`config.mk`:
```
export PLATFORM = asap7
export DESIGN_NAME = pyramid_ctrl_flat
export DESIGN_NICKNAME = d
export VERILOG_FILES = /design/src/rtl/pyramid_ctrl_if.sv /design/src/rtl/pyramid_ctrl.sv /design/src/flat_wrapper.sv
export SDC_FILE = /design/constraint.sdc
export NUM_CORES = 1
export LEC_CHECK = 0
export BUFFER_PORTS_ARGS = -buffer_cell BUFx2_ASAP7_75t_R
export CELL_PAD_IN_SITES_DETAIL_PLACEMENT = 1
export CELL_PAD_IN_SITES_GLOBAL_PLACEMENT = 2
export CORE_UTILIZATION = 33
export CORNER = BC
export DETAILED_ROUTE_END_ITERATION = 10
export GPL_ROUTABILITY_DRIVEN = 0
export PLACE_DENSITY = 0.81
export SKIP_LAST_GASP = 1
export SYNTH_ARGS = -nofsm -noshare
export SYNTH_HDL_FRONTEND = slang
export SYNTH_SLANG_ARGS = --single-unit
```
`constraint.sdc`:
```
# times in ps, capacitances in fF
create_clock -name up_i -period 220 [get_ports up_i]
set_input_delay 44 -clock up_i [delete_from_list [all_inputs] [get_ports up_i]]
set_output_delay 44 -clock up_i [all_outputs]
set_load 2 [all_outputs]
```
`src/rtl/pyramid_ctrl_if.sv`:
```
// rtl/pyramid_ctrl_if.sv - control/status bundle between the pyramid sequencer and its users
interface pyramid_ctrl_if #(
    parameter int WIDTH = 4
);
    logic             enable;
    logic             start;
    logic [WIDTH-1:0] top;
    logic             abort;
    logic             busy;
    logic [WIDTH-1:0] out;
    logic [WIDTH-1:0] ramp_top;
    logic             pulse1;
    logic             pulse2;

    modport master (
        output enable, start, top, abort,
        input  busy, out, ramp_top, pulse1, pulse2
    );

    modport slave (
        input  enable, start, top, abort,
        output busy, out, ramp_top, pulse1, pulse2
    );
endinterface

```
`src/rtl/pyramid_ctrl.sv`:
```
// rtl/pyramid_ctrl.sv - pyramid count sequencer (ramps 0..N, 0..N-1, ... 0), falling-edge clocked
// Optional back-to-back reload without an IDLE cycle: define PYRAMID_CTRL_RELOAD_EN.
module pyramid_ctrl #(
    parameter int WIDTH = 4
) (
    input  logic          up_i,
    input  logic          reset_i,
    pyramid_ctrl_if.slave bus
);
    typedef enum logic {
        IDLE,
        RUN
    } state_e;

    state_e           state_q, state_d;
    logic [WIDTH-1:0] out_q, out_d;
    logic [WIDTH-1:0] ramp_top_q, ramp_top_d;
    logic             busy_q, busy_d;
    logic             pulse1_q, pulse1_d;
    logic             pulse2_q, pulse2_d;

    always_ff @(negedge up_i) begin
        if (reset_i) begin
            state_q    <= IDLE;
            out_q      <= '0;
            ramp_top_q <= '0;
            busy_q     <= 1'b0;
            pulse1_q   <= 1'b0;
            pulse2_q   <= 1'b0;
        end else begin
            state_q    <= state_d;
            out_q      <= out_d;
            ramp_top_q <= ramp_top_d;
            busy_q     <= busy_d;
            pulse1_q   <= pulse1_d;
            pulse2_q   <= pulse2_d;
        end
    end

    always_comb begin
        state_d    = state_q;
        out_d      = out_q;
        ramp_top_d = ramp_top_q;
        busy_d     = busy_q;
        pulse1_d   = 1'b0;
        pulse2_d   = 1'b0;

        unique case (state_q)
            IDLE: begin
                if (bus.start && bus.enable && !bus.abort) begin
                    state_d    = RUN;
                    ramp_top_d = bus.top;
                    out_d      = '0;
                    busy_d     = 1'b1;
                end
            end
            RUN: begin
                if (bus.abort) begin
                    state_d    = IDLE;
                    out_d      = '0;
                    ramp_top_d = '0;
                    busy_d     = 1'b0;
                end else if (bus.enable) begin
                    if (out_q < ramp_top_q) begin
                        out_d = out_q + WIDTH'(1);
                    end else if (ramp_top_q != '0) begin
                        pulse1_d   = 1'b1;
                        out_d      = '0;
                        ramp_top_d = ramp_top_q - WIDTH'(1);
                    end else begin
                        pulse1_d = 1'b1;
                        pulse2_d = 1'b1;
`ifdef PYRAMID_CTRL_RELOAD_EN
                        // abort is already known low here, so a held start chains straight in
                        if (bus.start) begin
                            ramp_top_d = bus.top;
                            out_d      = '0;
                        end else begin
                            busy_d  = 1'b0;
                            state_d = IDLE;
                        end
`else
                        busy_d  = 1'b0;
                        state_d = IDLE;
`endif
                    end
                end
            end
            default: state_d = IDLE;
        endcase
    end

    assign bus.busy     = busy_q;
    assign bus.out      = out_q;
    assign bus.ramp_top = ramp_top_q;
    assign bus.pulse1   = pulse1_q;
    assign bus.pulse2   = pulse2_q;
endmodule

```
`src/flat_wrapper.sv`:
```
// flat-port wrapper written by rule: the top's interface ports become plain ports
module pyramid_ctrl_flat 
#(
    parameter int WIDTH = 4
)
  (up_i, reset_i, bus_enable, bus_start, bus_top, bus_abort, bus_busy, bus_out, bus_ramp_top, bus_pulse1, bus_pulse2);
  pyramid_ctrl_if #(.WIDTH(WIDTH)) bus_i ();
  input  logic up_i;
  input  logic reset_i;
  input wire logic [$bits(bus_i.enable)-1:0] bus_enable;
  input wire logic [$bits(bus_i.start)-1:0] bus_start;
  input wire logic [$bits(bus_i.top)-1:0] bus_top;
  input wire logic [$bits(bus_i.abort)-1:0] bus_abort;
  output wire logic [$bits(bus_i.busy)-1:0] bus_busy;
  output wire logic [$bits(bus_i.out)-1:0] bus_out;
  output wire logic [$bits(bus_i.ramp_top)-1:0] bus_ramp_top;
  output wire logic [$bits(bus_i.pulse1)-1:0] bus_pulse1;
  output wire logic [$bits(bus_i.pulse2)-1:0] bus_pulse2;
  assign bus_i.enable = bus_enable;
  assign bus_i.start = bus_start;
  assign bus_i.top = bus_top;
  assign bus_i.abort = bus_abort;
  assign bus_busy = bus_i.busy;
  assign bus_out = bus_i.out;
  assign bus_ramp_top = bus_i.ramp_top;
  assign bus_pulse1 = bus_i.pulse1;
  assign bus_pulse2 = bus_i.pulse2;
  pyramid_ctrl #(.WIDTH(WIDTH)) u_core (.up_i(up_i), .reset_i(reset_i), .bus(bus_i));
endmodule
```
### After elaboration in Yosys (flattened, before gate mapping)

Index checks and enable logic that the tools add are counted.

| word-level totals | value |
|---|---|
| flip-flop bits (word level) | 12 |
| output and inout port bits | 11 |
| word-level logic and storage cells | 52 |

| operators by class | value |
|---|---|
| add/sub/neg operators | 2 |
| $lt $le $gt $ge | 1 |
| equal/unequal tests | 6 |
| mux-type cells | 26 |
| bitwise logic cells | 2 |
| reduce and logical (&&, ||, !) cells | 9 |

Operators by type and width:

| kind | count |
|---|---|
| two-way mux 4 bit | 10 |
| one-hot mux 4 bit (2 select lines) | 2 |
| two-way mux 1 bit | 12 |
| inequality test 3 bit (second input constant) | 4 |
| AND reduction 4 bit | 2 |
| OR reduction 5 bit | 1 |
| adder 4 x 1 -> 4 bit (second input constant) | 1 |
| less-than comparator 4 bit | 1 |
| inequality test 4 bit (second input constant) | 1 |
| one-hot mux 1 bit (2 select lines) | 2 |
| nonzero test 4 bit | 1 |
| OR reduction 4 bit | 1 |
| subtractor 4 x 1 -> 4 bit (second input constant) | 1 |
| AND reduction 3 bit | 1 |
| logical AND 1 bit | 2 |
| inequality test 2 x 1 -> 1 bit (second input constant) | 1 |
| inverter 1 bit | 2 |
| logical NOT 1 bit | 1 |

### Longest topological paths before layout

Gate-level depths: netlist of the first run.

| logic depth | value |
|---|---|
| depth after elaboration | 6 |
| mapped depth | 6 |

==> results of run 1 <==
-- critical path, delay by kind of cell, from the launching register on --
| kind | cells | cell delay (ps) |
|---|---|---|
| buffers and inverters | 2 | 21 |
| flip-flops | 1 | 50 |
-- layout by cell type (no fill, tap or decap), types with 2 or more instances in the layout --
cell type | synthesis | layout
OA211x2 | 4 | 4
BUFx3 | 1 | 42
AOI21x1 | 2 | 2
INVx2 | 2 | 3
XNOR2x2 | 3 | 3
AOI211x1 | 2 | 2
OAI21x1 | 2 | 2
AOI22x1 | 2 | 2
AND3x1 | 5 | 5
AOI221x1 | 2 | 2
AND2x4 | 2 | 2
DFFLQNx1 | 12 | 11
BUFx2 | 0 | 9
OR3x1 | 2 | 2
AND4x2 | 3 | 3
OA21x2 | 5 | 5
INVx1 | 14 | 12
AO21x1 | 3 | 3
BUFx6f | 0 | 2
-- metrics by stage --
stage                     utilization  hold slack [ps]  cell area (sq um)  cells
after global placement          0.502             59.6               14.9    160
after floorplan                     -             50.7               10.4     78
after CTS                       0.540             60.1               16.1    168
after detailed placement        0.502             59.9               14.9    160
after global routing            0.554             62.6               16.5    172
final                           0.554             59.8               16.5    172
-- worst max-delay path by stage --
stage,from,endpoint,slack [ps],cells after the start
floorplan,bus_start,u_core.bus.out[3],-50,6
global placement,bus_start,u_core.bus.out[3],-73,7
detailed placement,bus_start,u_core.bus.out[3],-75,7
CTS,u_core.bus.ramp_top[0],bus_ramp_top[0],-38,2
global route,u_core.bus.ramp_top[0],bus_ramp_top[0],-39,2
finish,u_core.bus.ramp_top[0],bus_ramp_top[0],-37,2
-- registers in the layout, summed over array words and instances, names as in the netlist --
| signal | count |
|---|---|
| u_core.bus.pulse1 | 1 |
| u_core.bus.ramp_top | 4 |
| u_core.bus.out | 4 |
| u_core.bus.pulse2 | 1 |
| u_core.state_q | 1 |
| u_core.bus.busy | 1 |
-- layout make-up --
type                       instances  area (sq um)
fill                             229          13.3
multi-input combinational         48          5.86
timing repair buffer              51          4.67
sequential                        12          3.51
tap                               40          1.17
inverter                          17         0.933
clock buffer                       4         0.335
-- Yosys cell counts --
library cell,n,area [sq um]
INVx2,2,0.117
NOR2x1,1,0.0875
OR2x2,1,0.0875
OA222x2,1,0.175
DFFLQNx1,12,3.50
OAI21x1,2,0.233
AO221x1,1,0.146
AOI21x1,2,0.233
AND3x1,5,0.437
AOI211x1,2,0.350
AOI22x1,2,0.292
AO21x1,3,0.262
AND4x1,1,0.102
XNOR2x2,3,0.481
NAND2x2,1,0.146
OR4x1,1,0.102
OR3x1,2,0.175
OA211x2,4,0.467
INVx4,1,0.0875
XNOR2x1,1,0.175
AND3x2,1,0.102
BUFx3,1,0.0875
OA21x2,5,0.510
AOI221x1,2,0.408
NAND2x1,1,0.0875
AND2x4,2,0.292
INVx1,14,0.612
AO221x2,1,0.160
AND4x2,3,0.350
-- routing by layer --
layer,vias up,routed length (um),share of wire,GRT usage
M1,383,-,-,-
M2,472,99,0.40,0.122
M5,0,7,0.028,0.0160
M3,33,125,0.51,0.121
M6,0,0,0,0
M4,10,14,0.057,0.0228
M7,-,0,0,0
-- power breakdown --
group | switching (mW) | leakage [nW] | internal (mW)
Sequential | 0.00287 | 2.01 | 0.0868
Combinational | 0.0355 | 9.10 | 0.0460
Clock | 0.0304 | 0.217 | 0.0293
-- repair_timing --
item | in CTS | in global routing
setup buffers | 4 | 4
resized for setup | 18 | 1
pin swaps | 8 | 3
setup endpoints to repair | 19 | 19
-- kinds of logic after synthesis --
family | Yosys count | synth area share
flops | 12 | 0.341
xor+xnor | 4 | 0.0639
simple gates | 19 | 0.192
compound gates | 25 | 0.315
buf+inv | 18 | 0.0881
==> impl_results.md, run 1 <==
- Worst EP arrival: 213 ps
- Flop2flop setup slack: 7 ps
- Final setup viols: 19
- CP Data Required Time: approximately 180 ps
- Mapped Avg Cell Area: ~0.13 sq um
- DRC marker count from the first detailed-route iteration: 18
- Tot Pwr: about 0.23 mW
- Post-synthesis net count: 87
- First-pass DRT Iterations: 4
- Hold Path Class: reg -> reg
- Clock Latency Late Sink: roughly 31 ps
- Post-Route WL: ~250 um
- Die H: between 7 and 8 um
- Critical Path End Type: output pin
- Total vias in the final route: between 800 and 900
- Yosys warnings: 1
- Seq cells post-synth: 12
- DRC: 0
- RR Endpoint: u_core.bus.ramp_top[2]
- WS Path Type: reg -> out
- CP Launch Type: flop
- # rows: 20
- Worst-path fanout max: 2
- Slowest stage delay, CP: between 50 and 60 ps
- CTS tree: done
- Actual slew at the worst max-slew pin: 42.3 ps
- Num Clock Sinks: 12
- Max cap viols: 0
- Cells along the critical path: INVx4 -> BUFx6f
- FF-to-FF Start: u_core.bus.ramp_top[0]
- R2R depth: 9
- Failing checks: setup timing
- Largest net degree at the start of global routing: 8
- Peak VDD IR: 0.00617 V
- IO Pins: 20
- Core area: 29.7 sq um
- Post-Syn Area: approximately 10 sq um
- Post-Syn Instances: 78
- H-tree Lvls: 1
- Total gr overflow: 0
- Relative slew slack: 0.868
- Number of global-route vias before repair: 972
- Power density over the cells: 14000 nW/um^2
- Hold wc startpoint: u_core.bus.ramp_top[1]
- WL/cell: 1.43 um
- Share of post-route cells with drive strength above 1: 0.629
- Status: finished with violations
- Global-route wire length before repair: 430 um
- RSZ-0062 raised after global routing: yes
- GRT Util Overall: 0.0581
- Area delta synth->final: 60.5%
- # diodes: 0
- Post-Route Skew: 1.70 ps
- WHS Path Cells: 2
- Hold EP: u_core.bus.ramp_top[1]
- Clock Pin Slew Worst Setup and Hold Paths: about 16 ps
- P_leak: roughly 11 nW
- CTS Buf Count: 3
- Final Max Slew Viols: 0
- Avg Vias per Cell: 5.22
- Die Wd: 7.58 um
- Die area: 57.4 sq um
- DP Wirelength: 203 um
- Initial Utilization: 0.345
- Final nets: between 100 and 150
- Worst setup margin: -36.8 ps
- Sequential-to-total area share from yosys stat: 0.341
- Final Hold Vio Count: 0
- Pre-CTS WS: -75.0 ps
- Port bufs: 19
- Root buffer cell: BUFx2
- DRT antenna net count: 0
- Max Root-Sink Buffers: 2
- Crit path max-delay cell type: DFFLQNx1
- Yosys cell types: 29
- # hold bufs at CTS: 0
- Setup TNS: -513 ps
Power figures use the tool's default switching activity.
==> inputs of run 2 (changes only) <==
--- a/config.mk
+++ b/config.mk
@@ -8,11 +8,11 @@
 export BUFFER_PORTS_ARGS = -buffer_cell BUFx2_ASAP7_75t_R
 export CELL_PAD_IN_SITES_DETAIL_PLACEMENT = 1
 export CELL_PAD_IN_SITES_GLOBAL_PLACEMENT = 2
-export CORE_UTILIZATION = 33
+export CORE_UTILIZATION = 35
 export CORNER = BC
 export DETAILED_ROUTE_END_ITERATION = 10
-export GPL_ROUTABILITY_DRIVEN = 0
-export PLACE_DENSITY = 0.81
+export HOLD_SLACK_MARGIN = 15.0
+export PLACE_DENSITY = 0.85
 export SKIP_LAST_GASP = 1
 export SYNTH_ARGS = -nofsm -noshare
 export SYNTH_HDL_FRONTEND = slang
==> constraint.sdc (replaced) <==
# times in ps, capacitances in fF
create_clock -name up_i -period 305 [get_ports up_i]
set_input_delay 61 -clock up_i [delete_from_list [all_inputs] [get_ports up_i]]
set_output_delay 61 -clock up_i [all_outputs]
set_load 2 [all_outputs]
==> run 2 against run 1 <==
The flow still finishes with violations (setup timing). Worst setup slack improved by 25 ps. Hold slack lost 0.40 ps. Wire length up 4.1%. Final cell count is 1.2% higher. Flip-flop and latch count stayed put. Count of clock-buffer cells in the layout is 1 lower. Non-clock buffer count up 5. Via count up 10%. Clock power fell by 45%. Highest routed layer unchanged.
==> impl_results.md, run 2 (same netlist as run 1, synthesis figures left out) <==
- Final Cell Area: 16.8 sq um (was 16.5 sq um)
- Placed instance area: 14.3 sq um (was 14.9 sq um)
- Cells along the critical path: BUFx12f -> INVx8 -> OA21x2 -> AO221x1 -> OR4x1 -> XNOR2x1 -> AND3x2 (was INVx4 -> BUFx6f)
- Post-Route Skew: 1.60 ps (was 1.70 ps)
- # hold bufs at CTS: 0 (unchanged)
- DRC: 0 (unchanged)
- M4 wire len: 21 um (was 14 um)
- GRT Util Overall: 0.0575 (was 0.0581)
- Die area: 55.0 sq um (was 57.4 sq um)
- Failing checks: setup timing (unchanged)
- Share of post-route cells with drive strength above 1: 0.632 (was 0.629)
- Power density over the cells: 9400 nW/um^2 (was 14000 nW/um^2)
- GP Congestion: 0.458
- Peak VDD IR: 0.00430 V (was 0.00617 V)
- Area delta synth->final: 63.5% (was 60.5%)
- Status: finished with violations (unchanged)
- H-tree Lvls: 1 (unchanged)
- First-pass DRT Iterations: 2 (was 4)
- Hold Path Class: reg -> reg (unchanged)
- Avg Vias per Cell: 5.68 (was 5.22)
- Multi-input gate area: 5.86 sq um (unchanged)
- Slowest stage delay, CP: 33 ps (was 50 ps)
- Num Clock Sinks: 12 (unchanged)
- Worst EP arrival: 186 ps (was 213 ps)
- Routed M3 length: 118 um (was 125 um)
- Actual slew at the worst max-slew pin: 71.2 ps (was 42.3 ps)
- Highest metal used: M5 (unchanged)
- R2R depth: 8 (was 9)
- Final Max Slew Viols: 0 (unchanged)
- Final nets: 147 (was 142)
- Largest net degree at the start of global routing: 11 (was 8)
- Fin util: 0.612 (was 0.554)
- # diodes: 0 (unchanged)
- Register area: 3.50 sq um (was 3.51 sq um)
- Clock Pin Slew Worst Setup and Hold Paths: 15 ps (was 16 ps)
- Die H: 7.42 um (was 7.58 um)
- Relative slew slack: 0.777 (was 0.868)
- Worst-path fanout max: 3 (was 2)
- Root buffer cell: BUFx2 (unchanged)
- Initial Utilization: 0.374 (was 0.345)
- WS Path Type: in -> reg (was reg -> out)
- Port bufs: 19 (unchanged)
- RSZ-0062 raised after global routing: yes (unchanged)
- Crit path max-delay cell type: OR4x1 (was DFFLQNx1)
- Fillers: 231 (was 229)
- Post-Route WL: 256 um (was 246 um)
- CTS Buf Count: 3 (unchanged)
- CP Launch Type: primary input (was flop)
- # rows: 19 (was 20)
- Final cell count without fillers: 174 (was 172)
- M2 Wirelength: 105 um (was 99 um)
- WL/cell: 1.47 um (was 1.43 um)
- Final Hold Vio Count: 0 (unchanged)
- Most frequent cells in the layout: 46 x BUFx3, 12 x INVx1, 12 x DFFLQNx1, 9 x BUFx2 (was 42 x BUFx3, 12 x INVx1, 11 x DFFLQNx1, 9 x BUFx2)
- DRC marker count from the first detailed-route iteration: 16 (was 18)
- Global-route wire length before repair: 413 um (was 430 um)
- IO Pins: 20 (unchanged)
- Clock Latency Late Sink: 31 ps (about the same)
- Max Root-Sink Buffers: 2 (unchanged)
- Total gr overflow: 0 (unchanged)
- Max cap viols: 0 (unchanged)
- Total vias in the final route: 989 (was 898)
- Inst Count DP: 151 (was 160)
- WHS Path Cells: 2 (unchanged)
- DRT antenna net count: 0 (unchanged)
- P_leak: 12.0 nW (was 11.3 nW)
- Die Wd: 7.42 um (was 7.58 um)
- Critical Path End Type: flop (was output pin)
- Commonest non-fill, non-tap cell in the layout: BUFx3 (unchanged)
- Number of global-route vias before repair: 952 (was 972)
- Worst setup margin: -11.8 ps (was -36.8 ps)
- Core area: 27.4 sq um (was 29.7 sq um)
- CTS tree: done (unchanged)
- DP Wirelength: 189 um (was 203 um)
- CP Data Required Time: 174 ps (was 176 ps)
- Final setup viols: 12 (was 19)
[run 2: metrics by stage]
stage / setup slack (ps) / hold WS [ps] / setup TNS, ps / power, mW
2_1_floorplan: -24.3 / 52.4 / -82.2 / 0.0988
3_3_place_gp: -48.9 / 59.5 / -311 / 0.116
3_5_place_dp: -51.3 / 59.7 / -322 / 0.116
4_1_cts: -11.2 / 59.8 / -63.3 / 0.156
5_1_grt: -14.6 / 61.7 / -107 / 0.162
6_report: -11.8 / 59.4 / -61.6 / 0.158
[run 2: layer usage]
metal | vias up | GRT usage
M5 | 0 | 0.0276
M1 | 392 | -
M6 | 0 | 0
M2 | 529 | 0.125
M4 | 14 | 0.0234
M3 | 54 | 0.106
M7 | - | 0
[run 2: cell type report]
type,count,share of cell area
clock buffer,3,0.0130
inverter,17,0.0556
tap,38,0.0660
sequential,12,0.209
multi-input combinational,48,0.349
timing repair buffer,56,0.308
[run 2: final timing paths]
check / startpoint / end / slack [ps]
worst max-delay path: bus_start / u_core.bus.out[3] / -12
worst min register to register: u_core.bus.ramp_top[1] / u_core.bus.ramp_top[1] / 59
worst min-delay path: u_core.bus.ramp_top[1] / u_core.bus.ramp_top[1] / 59
worst max register to register: u_core.bus.ramp_top[0] / u_core.bus.out[3] / 87
[run 2: critical path, delay by kind of cell]
kind,cells,cell delay (ps)
buffers and inverters,2,14
AND/OR/NAND/NOR,2,47
AO/OA/AOI/OAI,2,45
XOR/XNOR,1,17
[run 2: where the power goes]
group | internal [mW] | total [mW] | switching [mW] | leakage, nW
clock network | 0.0133 | 0.0327 | 0.0194 | 0.130
logic | 0.0341 | 0.0601 | 0.0260 | 9.89
registers | 0.0626 | 0.0649 | 0.00231 | 1.96
[run 2: what timing repair did]
item	4_1_cts	5_1_grt
pin swaps	3	2
setup buffers	13	8
setup endpoints to repair	18	15
gates resized for setup	19	0
==> inputs of run 3 (changes only) <==
--- a/config.mk
+++ b/config.mk
@@ -12,7 +12,7 @@
 export CORNER = BC
 export DETAILED_ROUTE_END_ITERATION = 10
 export HOLD_SLACK_MARGIN = 15.0
-export PLACE_DENSITY = 0.85
+export PLACE_DENSITY = 0.82
 export SKIP_LAST_GASP = 1
 export SYNTH_ARGS = -nofsm -noshare
 export SYNTH_HDL_FRONTEND = slang
==> run 3 against run 2 <==
The flow still finishes with violations (setup timing). Largest cell class unchanged. Die area unchanged. Cell area down 6.3%. Power up 2.1%. Register-to-register slack better by 9.7 ps. Flip-flop and latch count unchanged. First-iteration DRC count up 100%. Clock skew up 0.48 ps.
==> impl_results.md, run 3 (same netlist as run 1, synthesis figures left out) <==
- H-tree Lvls: 1 (unchanged)
- P_leak: 10.6 nW (was 12.0 nW)
- Setup TNS: -76.1 ps (was -61.6 ps)
- Root buffer cell: BUFx2 (unchanged)
- Total gr overflow: 0 (unchanged)
- Actual slew at the worst max-slew pin: 71.7 ps (was 71.2 ps)
- Final Max Slew Viols: 0 (unchanged)
- DRC marker count from the first detailed-route iteration: 32 (was 16)
- Relative slew slack: 0.776 (was 0.777)
- Die Wd: 7.42 um (unchanged)
- # hold bufs at CTS: 0 (unchanged)
- CP Data Required Time: 244 ps (was 174 ps)
- Global-route wire length before repair: 408 um (was 413 um)
- Inst Count DP: 149 (was 151)
- IO Pins: 20 (unchanged)
- Min Hold Slack: 60.9 ps (was 59.4 ps)
- WS Path Type: reg -> out (was in -> reg)
- Post-Route WL: 240 um (was 256 um)
- Final nets: 135 (was 147)
- Commonest non-fill, non-tap cell in the layout: BUFx3 (unchanged)
- Worst setup margin: -13.0 ps (was -11.8 ps)
- GP Congestion: 0.480 (was 0.458)
- Peak VDD IR: 0.00392 V (was 0.00430 V)
- Fin util: 0.574 (was 0.612)
- RSZ-0062 raised after global routing: yes (unchanged)
- CTS tree: done (unchanged)
- Post-Route Skew: 2.08 ps (was 1.60 ps)
- CP Launch Type: flop (was primary input)
- Avg Vias per Cell: 5.64 (was 5.68)
- Core area: 27.4 sq um (unchanged)
- Number of global-route vias before repair: 916 (was 952)
- Highest metal used: M5 (unchanged)
- DP Wirelength: 194 um (was 189 um)
- Initial Utilization: 0.374 (unchanged)
- Total vias in the final route: 920 (was 989)
- Final cell count without fillers: 163 (was 174)
- Port bufs: 19 (unchanged)
- Clock Pin Slew Worst Setup and Hold Paths: 17 ps (was 15 ps)
- Final Cell Area: 15.7 sq um (was 16.8 sq um)
- First-pass DRT Iterations: 4 (was 2)
- GRT Util Overall: 0.0560 (was 0.0575)
- Clock Latency Late Sink: 31 ps (about the same)
- CTS Buf Count: 3 (unchanged)
- Worst EP arrival: 257 ps (was 186 ps)
- DRT antenna net count: 0 (unchanged)
- Placed instance area: 14.1 sq um (was 14.3 sq um)
- M2 Wirelength: 93 um (was 105 um)
- Share of post-route cells with drive strength above 1: 0.600 (was 0.632)
- Routed M3 length: 118 um (unchanged)
- Final setup viols: 10 (was 12)
- Critical Path End Type: output pin (was flop)
- Largest net degree at the start of global routing: 11 (unchanged)
- Power density over the cells: 10200 nW/um^2 (was 9400 nW/um^2)
- Final Hold Vio Count: 0 (unchanged)
- # diodes: 0 (unchanged)
- # rows: 19 (unchanged)
- Num Clock Sinks: 12 (unchanged)
- Status: finished with violations (unchanged)
- Max cap viols: 0 (unchanged)
- DRC: 0 (unchanged)
- Pre-CTS WS: -49.5 ps (was -51.3 ps)
- WL/cell: 1.47 um (about the same)
- Worst-path fanout max: 3 (unchanged)
- Die H: 7.42 um (unchanged)
- Area delta synth->final: 53.3% (was 63.5%)
- Most frequent cells in the layout: 36 x BUFx3, 12 x INVx1, 12 x DFFLQNx1, 9 x BUFx2 (was 46 x BUFx3, 12 x INVx1, 12 x DFFLQNx1, 9 x BUFx2)
- Die area: 55.0 sq um (unchanged)
- Max Root-Sink Buffers: 2 (unchanged)
- Hold Path Class: reg -> reg (unchanged)
- M4 wire len: 18 um (was 21 um)
- Failing checks: setup timing (unchanged)
- Tot Pwr: 0.161 mW (was 0.158 mW)
## run 3: cell count changes in the layout (fill, tap and decap cells not counted), sizes merged
cell  change
BUF      -11
## run 3: critical path: stages (launching register included)
cell and delay (ps):
DFFLQNx1 46, INVx1 12, BUFx3 15
## run 3: cell type report
| cell class | count | area [sq um] |
|---|---|---|
| fill | 211 | 11.7 |
| multi-input combinational | 48 | 5.86 |
| timing repair buffer | 44 | 3.99 |
| sequential | 12 | 3.50 |
| tap | 38 | 1.11 |
| inverter | 17 | 0.933 |
| clock buffer | 4 | 0.335 |
## run 3: power by group
group | total [mW] | switching, mW | internal (mW) | leakage (nW)
logic | 0.0532 | 0.0241 | 0.0291 | 8.45
registers | 0.0649 | 0.00250 | 0.0624 | 1.96
clock network | 0.0429 | 0.0218 | 0.0211 | 0.217
## run 3: worst paths after layout
path | from | endpoint | slack [ps] | cells past startpoint
min reg2reg | u_core.bus.ramp_top[1] | u_core.bus.ramp_top[1] | 61 | 2
max | u_core.bus.out[1] | bus_out[1] | -13 | 2
max reg2reg | u_core.bus.out[2] | u_core.bus.ramp_top[1] | 97 | 8
min | u_core.bus.ramp_top[1] | u_core.bus.ramp_top[1] | 61 | 2
## run 3: metal layers
layer,global-route usage,up-vias
M6,0,0
M7,0,-
M5,0.0179,0
M1,-,370
M2,0.111,488
M4,0.0270,13
M3,0.116,49
## run 3: what timing repair did
action | in CTS | in global routing
gates resized for setup | 19 | 0
setup buffers | 8 | 2
endpoints found under the hold margin | 0 | 0
endpoints found under the setup margin | 15 | 12
pin swaps | 2 | 2
